**src/rtl/uart_frame_pkg.sv**
```systemverilog
// Shared types and constants for the UART frame receiver.
// Optional statistics counters are enabled with the UART_FRAME_STATS_EN macro.
package uart_frame_pkg;

  // Parser states
  typedef enum logic [2:0] {
    IDLE    = 3'd0,
    LEN     = 3'd1,
    PAYLOAD = 3'd2,
    CSUM    = 3'd3,
    HOLD    = 3'd4
  } state_e;

  // Error codes reported alongside the err pulse
  typedef enum logic [1:0] {
    ERR_NONE    = 2'd0,
    ERR_LEN     = 2'd1,
    ERR_CSUM    = 2'd2,
    ERR_TIMEOUT = 2'd3
  } err_code_e;

  localparam logic [7:0] SOF_DEFAULT = 8'hA5;

  // Address width for a buffer of the given depth; never narrower than 1 bit
  function automatic int addr_width(input int depth);
    return (depth > 1) ? $clog2(depth) : 1;
  endfunction

endpackage

```
**src/rtl/uart_frame_rx_frame_buf.sv**
```systemverilog
// Payload buffer: simple dual-port RAM, one synchronous write port and one
// registered read port (1-cycle read latency).
module frame_buf #(
  parameter int DEPTH = 16,
  parameter int AW    = 4
) (
  input  logic          clk2x,
  input  logic          nrst,
  input  logic          we,
  input  logic [AW-1:0] waddr,
  input  logic [7:0]    wdata,
  input  logic [AW-1:0] raddr,
  output logic [7:0]    rdata
);

  logic [7:0] mem [DEPTH];
  logic [7:0] rdata_q;

  // Synchronous write port
  always_ff @(posedge clk2x) begin
    if (we) begin
      mem[waddr] <= wdata;
    end
  end

  // Registered read port; output register clears on reset
  always_ff @(posedge clk2x or negedge nrst) begin
    if (!nrst) begin
      rdata_q <= 8'd0;
    end else begin
      rdata_q <= mem[raddr];
    end
  end

  assign rdata = rdata_q;

endmodule

```
**src/rtl/uart_frame_rx.sv**
```systemverilog
// Frame assembler behind the UART byte receiver: parses SOF, LEN,
// payload[LEN], CSUM; holds good frames for the host, reports bad ones.
// Optional statistics counters: define UART_FRAME_STATS_EN.
module uart_frame_rx
  import uart_frame_pkg::*;
#(
  parameter int         MAX_LEN     = 16,
  parameter logic [7:0] SOF_BYTE    = SOF_DEFAULT,
  parameter int         TIMEOUT_CYC = 20000,
  localparam int        AW          = addr_width(MAX_LEN)
) (
  input  logic          clk2x,
  input  logic          nrst,
  input  logic [7:0]    rx_data,
  input  logic          rx_ready,
  output logic          frame_valid,
  output logic [7:0]    frame_len,
  input  logic          frame_ack,
  input  logic [AW-1:0] rd_addr,
  output logic [7:0]    rd_data,
  output logic          err,
  output logic [1:0]    err_code,
  output logic [15:0]   good_cnt,
  output logic [15:0]   bad_cnt
);

  localparam int         TW        = $clog2(TIMEOUT_CYC + 1);
  localparam logic [TW-1:0] TO_LAST = TW'(TIMEOUT_CYC - 1);
  localparam logic [7:0] MAX_LEN_B = 8'(MAX_LEN);

  state_e        state_q, state_d;
  logic          rx_ready_q;
  logic [7:0]    len_q, len_d;
  logic [7:0]    idx_q, idx_d;
  logic [7:0]    csum_q, csum_d;
  logic [TW-1:0] to_cnt_q, to_cnt_d;
  logic          valid_q, valid_d;
  logic [7:0]    flen_q, flen_d;
  logic          err_q, err_d;
  err_code_e     code_q, code_d;
  logic          byte_stb;
  logic          buf_we;

  // A held-high level yields exactly one strobe on its rising edge
  assign byte_stb = rx_ready & ~rx_ready_q;
  assign buf_we   = byte_stb && (state_q == PAYLOAD);

  // Next-state logic for the parser, checksum and inter-byte timeout
  always_comb begin
    state_d  = state_q;
    len_d    = len_q;
    idx_d    = idx_q;
    csum_d   = csum_q;
    to_cnt_d = to_cnt_q;
    valid_d  = valid_q;
    flen_d   = flen_q;
    err_d    = 1'b0;
    code_d   = code_q;
    case (state_q)
      IDLE: begin
        to_cnt_d = '0;
        if (byte_stb && (rx_data == SOF_BYTE)) begin
          csum_d  = 8'd0;
          state_d = LEN;
        end
      end
      LEN, PAYLOAD, CSUM: begin
        if (byte_stb) begin
          // A strobe always wins over a coincident timeout expiry
          to_cnt_d = '0;
          if (state_q == LEN) begin
            if ((rx_data == 8'd0) || (rx_data > MAX_LEN_B)) begin
              err_d   = 1'b1;
              code_d  = ERR_LEN;
              state_d = IDLE;
            end else begin
              len_d   = rx_data;
              idx_d   = 8'd0;
              csum_d  = csum_q ^ rx_data;
              state_d = PAYLOAD;
            end
          end else if (state_q == PAYLOAD) begin
            csum_d = csum_q ^ rx_data;
            idx_d  = idx_q + 8'd1;
            if (idx_q == (len_q - 8'd1)) begin
              state_d = CSUM;
            end
          end else begin
            if (rx_data == csum_q) begin
              valid_d = 1'b1;
              flen_d  = len_q;
              state_d = HOLD;
            end else begin
              err_d   = 1'b1;
              code_d  = ERR_CSUM;
              state_d = IDLE;
            end
          end
        end else if (to_cnt_q == TO_LAST) begin
          to_cnt_d = '0;
          err_d    = 1'b1;
          code_d   = ERR_TIMEOUT;
          state_d  = IDLE;
        end else begin
          to_cnt_d = to_cnt_q + 1'b1;
        end
      end
      HOLD: begin
        to_cnt_d = '0;
        if (frame_ack) begin
          valid_d = 1'b0;
          state_d = IDLE;
        end
      end
      default: begin
        state_d = IDLE;
      end
    endcase
  end

  // State and datapath registers
  always_ff @(posedge clk2x or negedge nrst) begin
    if (!nrst) begin
      state_q    <= IDLE;
      rx_ready_q <= 1'b0;
      len_q      <= 8'd0;
      idx_q      <= 8'd0;
      csum_q     <= 8'd0;
      to_cnt_q   <= '0;
      valid_q    <= 1'b0;
      flen_q     <= 8'd0;
      err_q      <= 1'b0;
      code_q     <= ERR_NONE;
    end else begin
      state_q    <= state_d;
      rx_ready_q <= rx_ready;
      len_q      <= len_d;
      idx_q      <= idx_d;
      csum_q     <= csum_d;
      to_cnt_q   <= to_cnt_d;
      valid_q    <= valid_d;
      flen_q     <= flen_d;
      err_q      <= err_d;
      code_q     <= code_d;
    end
  end

  frame_buf #(
    .DEPTH (MAX_LEN),
    .AW    (AW)
  ) u_buf (
    .clk2x (clk2x),
    .nrst  (nrst),
    .we    (buf_we),
    .waddr (idx_q[AW-1:0]),
    .wdata (rx_data),
    .raddr (rd_addr),
    .rdata (rd_data)
  );

  assign frame_valid = valid_q;
  assign frame_len   = flen_q;
  assign err         = err_q;
  assign err_code    = code_q;

`ifdef UART_FRAME_STATS_EN
  logic [15:0] good_cnt_q;
  logic [15:0] bad_cnt_q;
  logic        enter_hold;

  assign enter_hold = (state_q == CSUM) && (state_d == HOLD);

  // Saturating good/bad frame counters
  always_ff @(posedge clk2x or negedge nrst) begin
    if (!nrst) begin
      good_cnt_q <= 16'd0;
      bad_cnt_q  <= 16'd0;
    end else begin
      if (enter_hold && (good_cnt_q != 16'hFFFF)) begin
        good_cnt_q <= good_cnt_q + 16'd1;
      end
      if (err_d && (bad_cnt_q != 16'hFFFF)) begin
        bad_cnt_q <= bad_cnt_q + 16'd1;
      end
    end
  end

  assign good_cnt = good_cnt_q;
  assign bad_cnt  = bad_cnt_q;
`else
  assign good_cnt = 16'd0;
  assign bad_cnt  = 16'd0;
`endif

endmodule

```
**config.mk**
```make
export PLATFORM = ihp-sg13g2
export DESIGN_NAME = uart_frame_rx
export DESIGN_NICKNAME = d
export VERILOG_FILES = /design/src/rtl/uart_frame_pkg.sv /design/src/rtl/uart_frame_rx_frame_buf.sv /design/src/rtl/uart_frame_rx.sv
export SDC_FILE = /design/constraint.sdc
export NUM_CORES = 1
export LEC_CHECK = 0
export ABC_AREA = 0
export BUFFER_PORTS_ARGS = -buffer_cell sg13g2_buf_2
export CORE_MARGIN = 22
export CORE_UTILIZATION = 45
export CTS_CLUSTER_DIAMETER = 80
export DETAILED_ROUTE_END_ITERATION = 16
export PLACE_DENSITY = 0.64
export SETUP_SLACK_MARGIN = 0.02
export SYNTH_ARGS = -nofsm -noshare
export SYNTH_HDL_FRONTEND = slang
export SYNTH_SLANG_ARGS = --single-unit
export TNS_END_PERCENT = 100
```
**constraint.sdc**
```tcl
create_clock -name clk2x -period 1.4 [get_ports clk2x]
set_input_delay 0.07 -clock clk2x [delete_from_list [all_inputs] [get_ports clk2x]]
set_output_delay 0.07 -clock clk2x [all_outputs]
set_load 0.02 [all_outputs]
```
==> metrics <==
post-synthesis compound-gate area fraction 4.14%; core area 0.0376 mm^2; post-synth top area share 54.5%; overall die width 239 um; Avg WL per Cell 29.3 um; Synth cell types 32; tap cell count 0; final slew viol count 0; final setup vio count 0; top layer in use Metal4; number of max-cap violations 0; starting density of the core 45.7%; vias in the first global route 6649; Vias per Instance 6.05; status finished with violations; Tcrit/Tclk final 91.5%; CTS H-tree lvls 5; # diodes 0; simple-gate portion of the synthesized area 10.1%; Synth warnings 1; final std cells w/o fill 1002; placer congestion estimate 0.519; DRT Metal2 WL 16000 um; Post-Syn Area 0.0172 mm^2; Hold Path Class in -> reg; initial antenna violation count 0; post-synthesis average cell area 22.2 um^2; worst slew pin tran 0.329 ns; final net count 1019; max-fanout violation count 1; Total GRT Usage 6.91%; cts bufs inserted 49; Final Routed Wirelength 29300 um; Critical Path AT 1.54 ns; root buffer cell buf_8; Rel. slew slack 86.9%; Clk Latency, worst-skew pair 0.38 ns; slowest stage cell on the critical path nand4_1; die area 0.0572 mm^2; Cells after DPL 941; pin count of the biggest net entering global routing 17; CP Launch Type flip-flop; setup_tns 0 ns; required time worst endpoint 1.65 ns; Synth Flop Type dfrbpq_1; share of cells above drive strength 1 12.2%; Core Rows 51; mux contribution to synthesized area 23.9%; Max VDD drop 18600 uV; Crit Path Max Fanout 6; CTS tree done; Max Clock Freq 780 MHz; crit path capture type flip-flop; DR DRC count 0; post-CTS setup buffer count 0; first-pass GRT wire length 46200 um; sequential fraction of the synthesis area 54.5%; total power 13.1 mW; failing checks fanout limit; Clock Path Buffers 3; Power Dens Cells 648 mW/mm^2; Layout area overhead 17.5%; post-synthesis cell count 772; Initial DRC Count 237; CTS Sinks 191; setup repair after global routing missed its margin no; Leak Pwr 1220 nW; grt ovf 0; largest area contributor in the netlist dfrbpq_1; I/O pins 68; Die Height 239 um; critical path cell sequence nand4_1, nor4_1, nand4_1, a221oi_1, a21o_1; Clock Skews 0.00682 ns; cell mode on critical path nand4_1; Metal3 Wirelength 13000 um; TritonRoute pass-1 iters 4; WS Path Type reg -> reg; most frequent cells in the layout dfrbpq_1 (191), mux2_1 (142), tiehi (128), buf_1 (64), buf_2 (56); minimum clock period 1.28 ns; commonest non-fill, non-tap cell in the layout dfrbpq_1; crit path buf inv count 0; Max stage delay on crit path 0.25 ns; Layout fillers 1964; # port buffers 35; xor/xnor cell area share of the yosys netlist 1.10%; number of antenna-violating nets in the routed design 0; #FFs+latches synth 191; main combinational cell family by area after synthesis multiplexers; total number of vias 6062; routed wl Metal4 285 um; Post-DP HPWL 21800 um; Hold Vio Cnt, Final 0; clock-pin slew on the worst setup and hold paths 0.03 ns; delay-heaviest family, CP simple AND/OR/NAND/NOR gates; Synth area leaders dfrbpq_1 (55%), mux2_1 (15%), mux4_1 (8.9%)
-- final timing paths --
kind / startpoint / endpoint / slack, ns / cells past startpoint
max: to_cnt_q[1] / state_q[0] / 0.12 / 5
min: rd_addr[1] / u_buf.rdata[2] / 0.08 / 2
max reg2reg: to_cnt_q[1] / state_q[0] / 0.12 / 5
min reg2reg: len_q[7] / len_q[7] / 0.29 / 1
max in group asynchronous: nrst / len_q[6] / 0.64 / 4
min in group asynchronous: nrst / csum_q[5] / 0.29 / 2
-- cell usage after synthesis, types with 3 or more instances --
cell type	instances
nand2_1	30
nand2b_1	3
nor3_1	7
nor2_1	23
and3_1	5
nand3b_1	12
xor2_1	9
dfrbpq_1	191
or3_1	4
buf_2	24
nand3_1	25
o21ai_1	39
buf_1	83
or2_1	5
a22oi_1	9
a21o_1	11
a21oi_1	10
nor2b_1	21
mux4_1	40
nand4_1	20
and2_1	9
inv_1	13
nor4_1	9
mux2_1	142
and4_1	7
xnor2_1	4
buf_4	11
-- cell type report --
cell class                 instances  area [um^2]  share of cell area (%)
inverter                          13         70.8                   0.351
timing repair buffer             140         1300                    6.45
clock inverter                     1         5.44                  0.0270
tie                              160         1160                    5.76
sequential                       191         9360                    46.4
clock buffer                      49         1500                    7.46
multi-input combinational        448         6760                    33.5
-- cells by family (layout without fill, tap and decap cells) --
kind of cell              after synthesis  in the layout
DFF                                   191            191
xor gates and xnor gates               13             13
muxes                                 182            182
buffers and inverters                 131            203
and+or+nand+nor                       182            182
other                                   2            160
AOI/OAI and AO/OA                      71             71
-- sequential cells by signal, indices dropped and copies added, names as in the netlist --
name / flops
u_buf.mem: 128
to_cnt_q: 15
csum_q: 8
frame_len: 8
idx_q: 8
len_q: 8
u_buf.rdata: 8
state_q: 3
err_code: 2
err: 1
frame_valid: 1
rx_ready_q: 1
-- per-stage QoR --
step	setup slack, ns	utilization (%)	cell area [um^2]	hold slack (ns)
after floorplan	0.204	-	18300	0.102
after global placement	0.0781	49.1	18400	0.199
after detailed placement	0.0511	49.1	18400	0.203
after CTS	0.0264	53.6	20100	0.0629
after global routing	0.0234	53.7	20200	0.0543
final	0.118	53.7	20200	0.0832
-- routing by layer --
| metal | vias up | GRT usage, % |
|---|---|---|
| Metal5 | - | 0 |
| Metal4 | 0 | 0 |
| Metal3 | 58 | 11.1 |
| Metal2 | 2785 | 17.2 |
| Metal1 | 3219 | - |
-- report_power, final --
| part | switching [mW] | internal, mW | total (mW) |
|---|---|---|---|
| Clock | 1.67 | 3.39 | 5.06 |
| Combinational | 0.268 | 0.235 | 0.503 |
| Sequential | 0.0385 | 7.45 | 7.49 |
-- worst register-to-register path, delay by kind of cell (launching register included) --
family             cells  stage delay [ns]
and+or+nand+nor        3             0.61
AOI/OAI and AO/OA      2             0.32
DFF                    1             0.23
-- repair_timing --
| item | 4_1_cts | 5_1_grt |
|---|---|---|
| endpoints found under the setup margin | 6 | 153 |
| hold endpoints to repair | 17 | 0 |
| pin swaps | 0 | 2 |
| gates resized for setup | 1 | 11 |
| hold buffers | 11 | 0 |
Power figures use the tool's default switching activity.
